`src/rtl/ex_muldiv_unit.sv`:
```
// rtl/ex_muldiv_unit.sv - iterative RV32M multiply/divide unit for the EX stage
module ex_muldiv_unit #(
  parameter int XLEN = 32,
  parameter int ITER = 32
) (
  input  logic            clk,
  input  logic            rst,
  input  logic            valid_in,
  input  logic            flush,
  input  logic [6:0]      opcode_in,
  input  logic [2:0]      func3_in,
  input  logic [6:0]      func7_in,
  input  logic [XLEN-1:0] rs1_val_in,
  input  logic [XLEN-1:0] rs2_val_in,
  input  logic [4:0]      rd_in,
  output logic            stall,
  output logic            busy,
  output logic            result_valid,
  output logic [XLEN-1:0] result,
  output logic [4:0]      rd_out
);

  localparam int CW = $clog2(ITER);
  localparam logic [CW-1:0] LAST = CW'(ITER - 1);

  typedef enum logic [1:0] {IDLE, BUSY, DONE} state_t;

  state_t state, state_nxt;

  logic            start;
  logic            a_signed, b_signed, neg_a_in, neg_b_in;
  logic [XLEN-1:0] a_mag_in, b_mag_in;

  logic [2:0]        f3_q;
  logic [4:0]        rd_q;
  logic              neg_a, neg_b, b_zero;
  logic [XLEN-1:0]   a_mag, b_mag;
  logic [CW-1:0]     cnt;
  logic [2*XLEN-1:0] prod;
  logic [XLEN-1:0]   quo, rem;

  logic [XLEN:0]     mul_sum, div_shift, div_diff;
  logic [2*XLEN-1:0] prod_nxt, prod_signed;
  logic [XLEN-1:0]   quo_nxt, rem_nxt, quo_signed, rem_signed, final_val;
  logic              finish;

  assign start = valid_in & (opcode_in == 7'b0110011) & (func7_in == 7'b0000001)
               & (state == IDLE) & ~flush;

  // Operand sign interpretation: MULHU/DIVU/REMU are fully unsigned, MULHSU only signs rs1
  always_comb begin
    a_signed = 1'b0;
    b_signed = 1'b0;
    case (func3_in)
      3'd0, 3'd1, 3'd4, 3'd6: begin a_signed = 1'b1; b_signed = 1'b1; end
      3'd2:                   a_signed = 1'b1;
      default:                ;
    endcase
    neg_a_in = a_signed & rs1_val_in[XLEN-1];
    neg_b_in = b_signed & rs2_val_in[XLEN-1];
    a_mag_in = neg_a_in ? -rs1_val_in : rs1_val_in;
    b_mag_in = neg_b_in ? -rs2_val_in : rs2_val_in;
  end

  // One shift-add multiply step and one restoring divide step; both run every BUSY cycle
  always_comb begin
    mul_sum   = {1'b0, prod[2*XLEN-1:XLEN]} + (prod[0] ? {1'b0, a_mag} : '0);
    prod_nxt  = {mul_sum, prod[XLEN-1:1]};
    div_shift = {rem, quo[XLEN-1]};
    div_diff  = div_shift - {1'b0, b_mag};
    rem_nxt   = div_diff[XLEN] ? div_shift[XLEN-1:0] : div_diff[XLEN-1:0];
    quo_nxt   = {quo[XLEN-2:0], ~div_diff[XLEN]};
  end

  // Sign fix-up and selection of the final value from the last iteration's outputs
  always_comb begin
    prod_signed = (neg_a ^ neg_b) ? -prod_nxt : prod_nxt;
    quo_signed  = b_zero ? '1 : ((neg_a ^ neg_b) ? -quo_nxt : quo_nxt);
    rem_signed  = neg_a ? -rem_nxt : rem_nxt;
    case (f3_q)
      3'd0:       final_val = prod_signed[XLEN-1:0];
      3'd1, 3'd2,
      3'd3:       final_val = prod_signed[2*XLEN-1:XLEN];
      3'd4, 3'd5: final_val = quo_signed;
      default:    final_val = rem_signed;
    endcase
  end

  assign finish = (state == BUSY) & (cnt == LAST) & ~flush;

  // State register
  always_ff @(posedge clk or posedge rst) begin
    if (rst) state <= IDLE;
    else     state <= state_nxt;
  end

  // Next-state logic; DONE always returns to IDLE so the held instruction cannot restart
  always_comb begin
    state_nxt = state;
    case (state)
      IDLE:    if (start) state_nxt = BUSY;
      BUSY:    if (flush) state_nxt = IDLE;
               else if (cnt == LAST) state_nxt = DONE;
      DONE:    state_nxt = IDLE;
      default: state_nxt = IDLE;
    endcase
  end

  // Outputs decoded from state; flush in DONE kills the strobe
  always_comb begin
    stall        = ((state == IDLE) & start) | (state == BUSY);
    busy         = (state == BUSY);
    result_valid = (state == DONE) & ~flush;
  end

  // Operand latch, iteration registers and result capture
  always_ff @(posedge clk or posedge rst) begin
    if (rst) begin
      f3_q   <= '0;
      rd_q   <= '0;
      neg_a  <= 1'b0;
      neg_b  <= 1'b0;
      b_zero <= 1'b0;
      a_mag  <= '0;
      b_mag  <= '0;
      cnt    <= '0;
      prod   <= '0;
      quo    <= '0;
      rem    <= '0;
      result <= '0;
      rd_out <= '0;
    end else begin
      if (start) begin
        f3_q   <= func3_in;
        rd_q   <= rd_in;
        neg_a  <= neg_a_in;
        neg_b  <= neg_b_in;
        b_zero <= (rs2_val_in == '0);
        a_mag  <= a_mag_in;
        b_mag  <= b_mag_in;
        cnt    <= '0;
        prod   <= {{XLEN{1'b0}}, b_mag_in};
        quo    <= a_mag_in;
        rem    <= '0;
      end else if (state == BUSY) begin
        cnt  <= cnt + 1'b1;
        prod <= prod_nxt;
        quo  <= quo_nxt;
        rem  <= rem_nxt;
      end
      if (finish) begin
        result <= final_val;
        rd_out <= rd_q;
      end
    end
  end

endmodule

```
`config.mk`:
```
export PLATFORM = asap7
export DESIGN_NAME = ex_muldiv_unit
export DESIGN_NICKNAME = d
export VERILOG_FILES = /design/src/rtl/ex_muldiv_unit.sv
export SDC_FILE = /design/constraint.sdc
export NUM_CORES = 1
export LEC_CHECK = 0
export ABC_CLOCK_PERIOD_IN_PS = 1164
export BUFFER_PORTS_ARGS = -buffer_cell BUFx2_ASAP7_75t_R
export CAP_MARGIN = 20
export CORE_MARGIN = 1.5
export CORE_UTILIZATION = 55
export CORNER = BC
export DETAILED_ROUTE_END_ITERATION = 8
export PLACE_DENSITY = 0.75
export SYNTH_ARGS = -nofsm -noshare
export SYNTH_HDL_FRONTEND = slang
export SYNTH_SLANG_ARGS = --single-unit
```
`constraint.sdc`:
```
# times in ps, capacitances in fF
create_clock -name clk -period 1164 [get_ports clk]
set_input_delay 349.2 -clock clk [delete_from_list [all_inputs] [get_ports clk]]
set_output_delay 349.2 -clock clk [all_outputs]
set_load 1 [all_outputs]
```
==> results of run 1 <==
## synthesized netlist by cell type, types with 7 or more instances
library cell and n:
AO221x1 42, XNOR2x2 236, BUFx2 178, NAND2x1 102
OR2x2 60, NOR2x1 97, OA211x2 79, OAI22x1 23
OR4x1 35, OR3x1 109, AOI22x1 18, AOI211x1 18
AND5x1 27, NOR3x1 11, AO21x1 253, AND2x2 197
AO31x2 15, DFFASRHQNx1 247, OR5x1 12, AO32x1 43
OA22x2 12, OA31x2 16, NAND3x1 7, AO211x2 14
INVx1 199, OAI21x1 72, OA21x2 106, AND3x1 142
AND4x1 61, XOR2x2 89, MAJx2 27, AOI21x1 117
## metrics by stage
step | hold slack (ps) | instances
after floorplan | 37.2 | 2933
after global placement | 39.5 | 3128
after detailed placement | 39.7 | 3129
after CTS | 39.8 | 3157
after global routing | 40.5 | 3157
final | 39.7 | 3157
## power groups by stage
stage          sequential (mW)  clock [mW]  combinational, mW
2_1_floorplan            0.262           0             0.0501
3_3_place_gp             0.255           0             0.0662
3_5_place_dp             0.255           0             0.0668
4_1_cts                  0.249       0.265             0.0669
5_1_grt                  0.249       0.273             0.0706
6_report                 0.249       0.264             0.0676
## placed cells by master (no fill, tap or decap), types with 109 or more instances in the layout
| master | synthesis | final |
|---|---|---|
| AO21x1 | 253 | 253 |
| DFFASRHQNx1 | 247 | 247 |
| TIEHIx1 | 1 | 247 |
| XNOR2x2 | 236 | 236 |
| INVx1 | 199 | 197 |
| AND2x2 | 197 | 197 |
| AND3x1 | 142 | 142 |
| BUFx2 | 178 | 132 |
| AOI21x1 | 117 | 117 |
| OR3x1 | 109 | 109 |
## cells by family (layout without fill, tap and decap cells)
group,count (synthesis),in the layout,share of synthesized area [%]
DFF,247,247,26.7
buffers and inverters,382,373,6.33
other,1,247,0.0125
adders and majority gates,28,28,1.07
AOI/OAI and AO/OA,842,842,28.2
and+or+nand+nor,862,862,22.7
xor gates and xnor gates,325,325,14.9
## critical path: stages
cell    delay [ps]
BUFx2           11
INVx1            6
AND4x1          20
AND5x1          30
INVx1            6
OR5x1           50
OR2x4           47
AND2x2          34
INVx1            9
BUFx2           15
## registers in the layout, summed over array words and instances, names as in the netlist, 3 cells and up
| signal | flops |
|---|---|
| rd_q | 5 |
| prod | 64 |
| rd_out | 5 |
| a_mag | 32 |
| b_mag | 32 |
| rem | 32 |
| cnt | 5 |
| f3_q | 3 |
| quo | 32 |
| result | 32 |
## area by class of cell
class | instances | area [um^2] | share of cell area (%)
clock buffer | 23 | 5.82 | 1.56
clock inverter | 5 | 0.408 | 0.110
inverter | 199 | 8.75 | 2.35
multi-input combinational | 2057 | 235 | 63.1
sequential | 247 | 93.6 | 25.2
tap | 233 | 6.79 | 1.83
tie | 247 | 10.8 | 2.90
timing repair buffer | 146 | 11.2 | 3.00
## metal layers
layer	up-vias	global-route usage [%]
M1	9736	-
M2	15200	32.7
M3	2409	27.0
M4	136	3.87
M5	0	1.34
M6	0	0
M7	-	0
## how the worst min path moves through the flow
stage / start / endpoint / slack (ps) / depth (start not counted)
4_1_cts: result[17]$_DFFE_PP0P_ / result[17]$_DFFE_PP0P_ / 40 / 1
2_1_floorplan: result[10]$_DFFE_PP0P_ / result[10]$_DFFE_PP0P_ / 37 / 1
6_report: result[18]$_DFFE_PP0P_ / result[18]$_DFFE_PP0P_ / 40 / 1
3_5_place_dp: result[17]$_DFFE_PP0P_ / result[17]$_DFFE_PP0P_ / 40 / 1
5_1_grt: result[15]$_DFFE_PP0P_ / result[15]$_DFFE_PP0P_ / 41 / 1
3_3_place_gp: result[18]$_DFFE_PP0P_ / result[18]$_DFFE_PP0P_ / 39 / 1
==> flow_metrics.env, run 1 <==
export IMPL_place_ws_ps=221
export IMPL_place_hpwl_mm=7.05
export IMPL_syn_to_final_growth_pct=6.18
export IMPL_syn_inst=2687
export IMPL_htreeDepth=1
export IMPL_synth_main_ff_cell="DFFASRHQNx1"
export IMPL_critPathRequiredTime_ps=815
export IMPL_post_route_min_period_ps=956
export IMPL_slew_headroom_pct=16.4
export IMPL_cts_root_buffer="BUFx8"
export IMPL_fin_setup_tns_ps=0
export IMPL_synth_cell_types=41
export IMPL_clock_fmax_mhz=1050
export IMPL_wl_m2_mm=3.13
export IMPL_run_status="finished clean"
export IMPL_power_density_nw_per_um2=1560
export IMPL_cts_inserted_buffers=16
export IMPL_grt_pass1_wl_mm=13.6
export IMPL_top_layer_used="M5"
export IMPL_vias=27500
export IMPL_syn_avg_cell_area_um2=0.130
export IMPL_r2r_end="result[20]$_DFFE_PP0P_"
export IMPL_wl_m4_mm=1.50
export IMPL_cts_hold_fix_buffers=0
export IMPL_crit_fanout=38
export IMPL_grt_max_degree=87
export IMPL_io_buffers=129
export IMPL_worst_hold_path_type="reg -> reg"
export IMPL_io_pins=130
export IMPL_grt_pass1_vias=23800
export IMPL_p_leak_nw=261
export IMPL_setup_ws_ps=208
export IMPL_power_switching_uw=161
export IMPL_core_area_um2=633
export IMPL_place_congestion=0.639
export IMPL_firstDrtPassIters=4
export IMPL_drt_iter0_markers=925
export IMPL_yosys_warnings=1
export IMPL_endpoint="stall"
export IMPL_cts_num_sinks=247
export IMPL_synth_seq_cells=247
export IMPL_insertion_delay_ps=69
export IMPL_rsz0062_at_grt="false"
export IMPL_r2r_worst_path_cells=16
export IMPL_maxCapViolations=0
export IMPL_start_util_pct=55.3
export IMPL_netSwitchingFraction_pct=27.7
export IMPL_setup_viol=0
export IMPL_pwr_share_seq_pct=42.9
export IMPL_post_cts_resized=0
export IMPL_fin_area_um2=372
export IMPL_fillers=3325
export IMPL_drv_slew=0
export IMPL_place_area_um2=366
export IMPL_via_per_inst=8.70
export IMPL_die_area_um2=797
export IMPL_yosys_top_cells_area="DFFASRHQNx1 27%, XNOR2x2 11%, AO21x1 6.3%, AND2x2 4.9%, XOR2x2 4.1%"
export IMPL_fin_crit_sh_pct=82.2
export IMPL_cts_tree="done"
export IMPL_p_clk_share_pct=45.4
export IMPL_p_comb_share_pct=11.6
export IMPL_finalPower_uw=580
export IMPL_r2r_setup_slack_ps=505
export IMPL_clkSlewWorstSetupHoldPaths_ps=14
export IMPL_wirelength_mm=9.23
export IMPL_n_antenna_cell=0
export IMPL_worst_pin_slew_ps=268
export IMPL_synth_top_area_share_pct=26.7
export IMPL_rows=93
export IMPL_clock_path_buffers=3
export IMPL_synth_area_um2=350
export IMPL_nets=3005
export IMPL_drc=0
export IMPL_grt_usage_pct=13.4
export IMPL_p_int_uw=419
export IMPL_crit_path_end_kind="output port"
export IMPL_startpoint="func7_in[2]"
export IMPL_drive_gt1_share_pct=35.4
export IMPL_grt_ovfl_total=0
export IMPL_post_cts_setup_buffer_count=0
export IMPL_r2r_start="b_mag[0]$_DFFE_PP0P_"
export IMPL_startpoint_type="input pin"
export IMPL_wl_per_cell_um=2.92
export IMPL_drtAntennaViolNets=0
export IMPL_arrival_ps=607
export IMPL_yosysSeqAreaShare_pct=26.7
export IMPL_final_util_pct=58.7
export IMPL_die_x_um=28.2
export IMPL_ir_worst_vdd_mv=1.08
export IMPL_hold_violations=0
export IMPL_yosys_area_top_type="DFFASRHQNx1"
export IMPL_synthArstFlopShare_pct=100
export IMPL_fp_dieH_um=28.2
export IMPL_worstSetupPathType="in -> out"
export IMPL_dr_wl_m3_mm=4.46
export IMPL_skew_ps=7.67
No activity file was read; power rests on OpenSTA's default activity.
==> run 2, diff against run 1 <==
--- a/config.mk
+++ b/config.mk
@@ -5,14 +5,14 @@
 export SDC_FILE = /design/constraint.sdc
 export NUM_CORES = 1
 export LEC_CHECK = 0
-export ABC_CLOCK_PERIOD_IN_PS = 1164
+export ABC_CLOCK_PERIOD_IN_PS = 840
 export BUFFER_PORTS_ARGS = -buffer_cell BUFx2_ASAP7_75t_R
 export CAP_MARGIN = 20
 export CORE_MARGIN = 1.5
 export CORE_UTILIZATION = 55
 export CORNER = BC
 export DETAILED_ROUTE_END_ITERATION = 8
-export PLACE_DENSITY = 0.75
+export PLACE_DENSITY = 0.78
 export SYNTH_ARGS = -nofsm -noshare
 export SYNTH_HDL_FRONTEND = slang
 export SYNTH_SLANG_ARGS = --single-unit
==> constraint.sdc (replaced) <==
# times in ps, capacitances in fF
create_clock -name clk -period 840 [get_ports clk]
set_input_delay 252 -clock clk [delete_from_list [all_inputs] [get_ports clk]]
set_output_delay 252 -clock clk [all_outputs]
set_load 1 [all_outputs]
==> flow_metrics.env, run 2 (synthesized netlist as in run 1, its figures left out) <==
export IMPL_setup_ws_ps=118
export IMPL_fp_dieH_um=28.2
export IMPL_final_cell_mix="253 x AO21x1, 247 x DFFASRHQNx1, 247 x TIEHIx1, 236 x XNOR2x2"
export IMPL_hold_violations=0
export IMPL_busiest_layer="M2"
export IMPL_cts_tree="done"
export IMPL_largest_register_ffs=64
export IMPL_place_area_um2=366
export IMPL_maxCapViolations=0
export IMPL_wl_per_cell_um=2.92
export IMPL_cts_hold_fix_buffers=0
export IMPL_clkSlewWorstSetupHoldPaths_ps=13
export IMPL_post_cts_resized=0
export IMPL_seq_area_um2=93.6
export IMPL_worst_pin_slew_ps=355
export IMPL_crit_family="simple AND/OR/NAND/NOR gates"
export IMPL_path_cells="BUFx2 > INVx1 > AND4x1 > AND5x1 > INVx1 > OR5x1 > OR2x4 > AND2x2 > INVx1 > BUFx2"
export IMPL_grt_use_m4_pct=4.07
export IMPL_worstSetupPathType="in -> out"
export IMPL_critPathRequiredTime_ps=588
export IMPL_grt_ovfl_total=0
export IMPL_multiInputGateArea_um2=235
export IMPL_io_buffers=129
export IMPL_top_register="prod"
export IMPL_power_density_nw_per_um2=2180
export IMPL_start_util_pct=55.3
export IMPL_via_per_inst=8.79
export IMPL_crit_fanout=9
export IMPL_cts_inserted_buffers=16
export IMPL_grt_usage_pct=13.3
export IMPL_finalHoldWorstSlack_ps=40.0
export IMPL_htreeDepth=1
export IMPL_core_area_um2=633
export IMPL_arrival_ps=470
export IMPL_place_ws_ps=117
export IMPL_place_congestion=0.651
export IMPL_crit_path_end_kind="output port"
export IMPL_fin_crit_sh_pct=85.9
export IMPL_rsz0062_at_grt="false"
export IMPL_grt_use_m2_pct=32.2
export IMPL_clock_path_buffers=3
export IMPL_die_x_um=28.2
export IMPL_ir_worst_vdd_mv=1.41
export IMPL_fin_area_um2=372
export IMPL_firstDrtPassIters=4
export IMPL_grt_pass1_wl_mm=13.6
export IMPL_die_area_um2=797
export IMPL_skew_ps=7.28
export IMPL_vias=27700
export IMPL_slowest_stage="OR5x1"
export IMPL_clock_fmax_mhz=1390
export IMPL_worst_hold_path_type="reg -> reg"
export IMPL_drive_gt1_share_pct=35.4
export IMPL_mostFrequentLayoutCell="AO21x1"
export IMPL_drtAntennaViolNets=0
export IMPL_grt_pass1_vias=24000
export IMPL_slew_headroom_pct=-11.0
export IMPL_cts_num_sinks=247
export IMPL_drt_iter0_markers=930
export IMPL_startpoint_type="input pin"
export IMPL_drc=0
export IMPL_setup_viol=0
export IMPL_fin_setup_tns_ps=0
export IMPL_rows=93
export IMPL_final_util_pct=58.8
export IMPL_place_hpwl_mm=6.99
export IMPL_wirelength_mm=9.21
export IMPL_cp_common_cell="INVx1"
export IMPL_violations="slew limit"
export IMPL_post_route_min_period_ps=722
export IMPL_io_pins=130
export IMPL_cts_root_buffer="BUFx8"
export IMPL_n_antenna_cell=0
export IMPL_grt_max_degree=110
export IMPL_nets=3005
export IMPL_drv_slew=30
export IMPL_slowest_delay_ps=51
export IMPL_p_leak_nw=261
export IMPL_use_m3_pct=26.4
export IMPL_post_cts_setup_buffer_count=0
export IMPL_fillers=3187
export IMPL_critPathBufInv=5
export IMPL_insertion_delay_ps=68
export IMPL_syn_to_final_growth_pct=6.24
export IMPL_run_status="finished with violations"
==> run 2: changes by cell type in the layout (fill, tap and decap cells not counted), sizes merged <==
cell | previous run | this run
BUF | 169 | 168
INV | 204 | 205
==> run 2: final timing paths <==
path,startpoint,endpoint,slack [ps],depth (start not counted)
max in group asynchronous,rst,rd_out[3]$_DFFE_PP0P_,483,3
setup / recovery,func7_in[2],stall,118,10
hold reg to reg,result[17]$_DFFE_PP0P_,result[17]$_DFFE_PP0P_,40,1
setup reg to reg,quo[31]$_DFFE_PP0P_,result[20]$_DFFE_PP0P_,208,15
min in group asynchronous,rst,a_mag[13]$_DFFE_PP0P_,214,2
hold / removal,result[17]$_DFFE_PP0P_,result[17]$_DFFE_PP0P_,40,1
==> run 2: worst register-to-register path, delay by kind of cell, from the launching register on <==
kind                     cells  stage delay [ps]
AND/OR/NAND/NOR              5              280
flip-flops                   1               56
XOR/XNOR                     1               25
AO/OA/AOI/OAI                7              207
adder cells (fa/ha/maj)      2               50
==> run 2: area by class of cell <==
class,count,area share (%)
inverter,199,2.35
tie,247,2.90
tap,233,1.83
sequential,247,25.2
timing repair buffer,146,3.02
multi-input combinational,2057,63.0
clock buffer,22,1.57
clock inverter,6,0.133
==> run 2: stage by stage <==
stage               instances  total power, mW
floorplan                2933            0.432
global placement         3128            0.445
detailed placement       3129            0.446
CTS                      3157            0.809
global route             3157            0.826
finish                   3157            0.810
==> run 2: power by group <==
group | switching (mW) | internal, mW
clock network | 0.174 | 0.198
logic | 0.0498 | 0.0432
registers | 0.00179 | 0.343
total | 0.225 | 0.584
==> run 2: metal layers <==
layer | vias up | wire, um
M1 | 9736 | -
M2 | 15100 | 3020
M3 | 2650 | 4390
M4 | 215 | 1550
M5 | 4 | 246
M6 | 0 | 17
M7 | - | 0
==> run 3, diff against run 2 <==
--- a/config.mk
+++ b/config.mk
@@ -13,6 +13,7 @@
 export CORNER = BC
 export DETAILED_ROUTE_END_ITERATION = 8
 export PLACE_DENSITY = 0.78
+export REMOVE_ABC_BUFFERS = 1
 export SYNTH_ARGS = -nofsm -noshare
 export SYNTH_HDL_FRONTEND = slang
 export SYNTH_SLANG_ARGS = --single-unit
==> flow_metrics.env, run 3 (synthesized netlist as in run 1, its figures left out) <==
export IMPL_grt_usage_pct=13.1
export IMPL_skew_ps=7.48
export IMPL_worst_pin_slew_ps=307
export IMPL_core_area_um2=633
export IMPL_cts_root_buffer="BUFx8"
export IMPL_grt_pass1_wl_mm=13.5
export IMPL_maxCapViolations=0
export IMPL_die_area_um2=797
export IMPL_cts_hold_fix_buffers=0
export IMPL_top_register="prod"
export IMPL_wirelength_mm=9.01
export IMPL_arrival_ps=485
export IMPL_grt_ovfl_total=0
export IMPL_power_switching_uw=233
export IMPL_p_int_uw=586
export IMPL_wl_per_cell_um=2.85
export IMPL_clock_fmax_mhz=1360
export IMPL_grt_pass1_vias=24300
export IMPL_slowest_stage="OR5x1"
export IMPL_critPathRequiredTime_ps=588
export IMPL_vias=27800
export IMPL_cts_inserted_buffers=16
export IMPL_p_clk_share_pct=46.5
export IMPL_cts_tree="done"
export IMPL_htreeDepth=1
export IMPL_post_cts_resized=0
export IMPL_slew_headroom_pct=4.11
export IMPL_ir_worst_vdd_mv=1.84
export IMPL_pwr_share_seq_pct=42.1
export IMPL_run_status="finished clean"
export IMPL_place_ws_ps=104
export IMPL_finalHoldWorstSlack_ps=39.8
export IMPL_grt_max_degree=87
export IMPL_firstDrtPassIters=6
export IMPL_syn_to_final_growth_pct=6.64
export IMPL_final_util_pct=59.0
export IMPL_fin_crit_sh_pct=87.7
export IMPL_crit_path_end_kind="output port"
export IMPL_rsz0062_at_grt="false"
export IMPL_drtAntennaViolNets=0
export IMPL_netSwitchingFraction_pct=28.4
export IMPL_drv_slew=0
export IMPL_fp_dieH_um=28.2
export IMPL_worstSetupPathType="in -> out"
export IMPL_cts_num_sinks=247
export IMPL_mostFrequentLayoutCell="AO21x1"
export IMPL_endpoint="stall"
export IMPL_startpoint_type="input pin"
export IMPL_drc=0
export IMPL_crit_fanout=31
export IMPL_start_util_pct=55.3
export IMPL_rows=93
export IMPL_clkSlewWorstSetupHoldPaths_ps=13
export IMPL_via_per_inst=8.79
export IMPL_dr_wl_m3_mm=4.41
export IMPL_largest_register_ffs=64
export IMPL_place_congestion=0.611
export IMPL_worst_hold_path_type="reg -> reg"
export IMPL_place_hpwl_mm=6.76
export IMPL_post_route_min_period_ps=737
export IMPL_cp_common_cell="INVx1"
export IMPL_nets=3009
export IMPL_p_comb_share_pct=11.4
export IMPL_fillers=3188
export IMPL_post_cts_setup_buffer_count=0
export IMPL_r2r_worst_path_cells=15
export IMPL_hold_violations=0
export IMPL_p_leak_nw=262
export IMPL_io_pins=130
export IMPL_die_x_um=28.2
export IMPL_r2r_setup_slack_ps=211
export IMPL_drt_iter0_markers=729
export IMPL_drive_gt1_share_pct=35.5
export IMPL_power_density_nw_per_um2=2190
export IMPL_insertion_delay_ps=70
export IMPL_final_cell_mix="253 x AO21x1, 247 x DFFASRHQNx1, 247 x TIEHIx1, 236 x XNOR2x2"
export IMPL_setup_ws_ps=103
export IMPL_n_antenna_cell=0
export IMPL_startpoint="func7_in[2]"
export IMPL_min_path_cells=1
export IMPL_path_cells="BUFx2 > INVx1 > AND4x1 > AND5x1 > INVx1 > OR5x1 > OR2x4 > AND2x2 > INVx1 > BUFx2"
export IMPL_r2r_end="result[20]$_DFFE_PP0P_"
export IMPL_wl_m4_mm=1.38
export IMPL_io_buffers=129
export IMPL_wl_m2_mm=3.01
export IMPL_clock_path_buffers=3
export IMPL_r2r_start="quo[31]$_DFFE_PP0P_"
export IMPL_setup_viol=0
export IMPL_slowest_delay_ps=51
## run 3: changes by cell type in the layout (fill, tap and decap cells not counted), sizes merged
cell	change
BUF	+2
INV	-1
CKINVDC	+3
## run 3: layer usage
layer / vias to the layer above / global-route usage, % / part of all wire (%)
M6: 2 / 0 / 0.067
M2: 15500 / 31.3 / 33
M1: 9744 / - / -
M5: 10 / 1.86 / 2.2
M4: 174 / 3.52 / 15
M7: - / 0.112 / 0.089
M3: 2372 / 26.7 / 49
## run 3: power by group through the flow
stage | Sequential (mW) | Combinational (mW) | Clock [mW]
floorplan | 0.363 | 0.0680 | 0
global placement | 0.354 | 0.0907 | 0
detailed placement | 0.353 | 0.0924 | 0
CTS | 0.345 | 0.0926 | 0.380
global route | 0.344 | 0.0976 | 0.393
finish | 0.345 | 0.0933 | 0.381
## run 3: worst min-delay path by stage
stage / to / start / slack, ps
3_3_place_gp: result[24]$_DFFE_PP0P_ / result[24]$_DFFE_PP0P_ / 39
5_1_grt: result[24]$_DFFE_PP0P_ / result[24]$_DFFE_PP0P_ / 41
4_1_cts: result[30]$_DFFE_PP0P_ / result[30]$_DFFE_PP0P_ / 40
3_5_place_dp: result[12]$_DFFE_PP0P_ / result[12]$_DFFE_PP0P_ / 40
2_1_floorplan: result[10]$_DFFE_PP0P_ / result[10]$_DFFE_PP0P_ / 37
6_report: result[24]$_DFFE_PP0P_ / result[24]$_DFFE_PP0P_ / 40
## run 3: layout make-up
cell class              instances  area, um^2  share of cell area, %
multi-input cells            2057         235                   62.8
clock inverters                 8        1.40                  0.375
repair buffers                150        11.9                   3.17
tie cells                     247        10.8                   2.89
well taps                     233        6.79                   1.82
inverters                     199        8.75                   2.34
flip-flops and latches        247        93.6                   25.1
clock buffers                  20        5.72                   1.53
## run 3: worst max-delay path, delay by kind of cell
family,cells,cell delay (ps)
AND/OR/NAND/NOR,5,174
buffers and inverters,5,51
## run 3: through the flow
step	TNS, ps	power (mW)	cells	cell area (um^2)
floorplan	-143	0.431	2750	348
global placement	0	0.444	3131	366
detailed placement	0	0.446	3133	366
CTS	0	0.818	3161	373
global route	0	0.835	3161	373
finish	0	0.819	3161	373
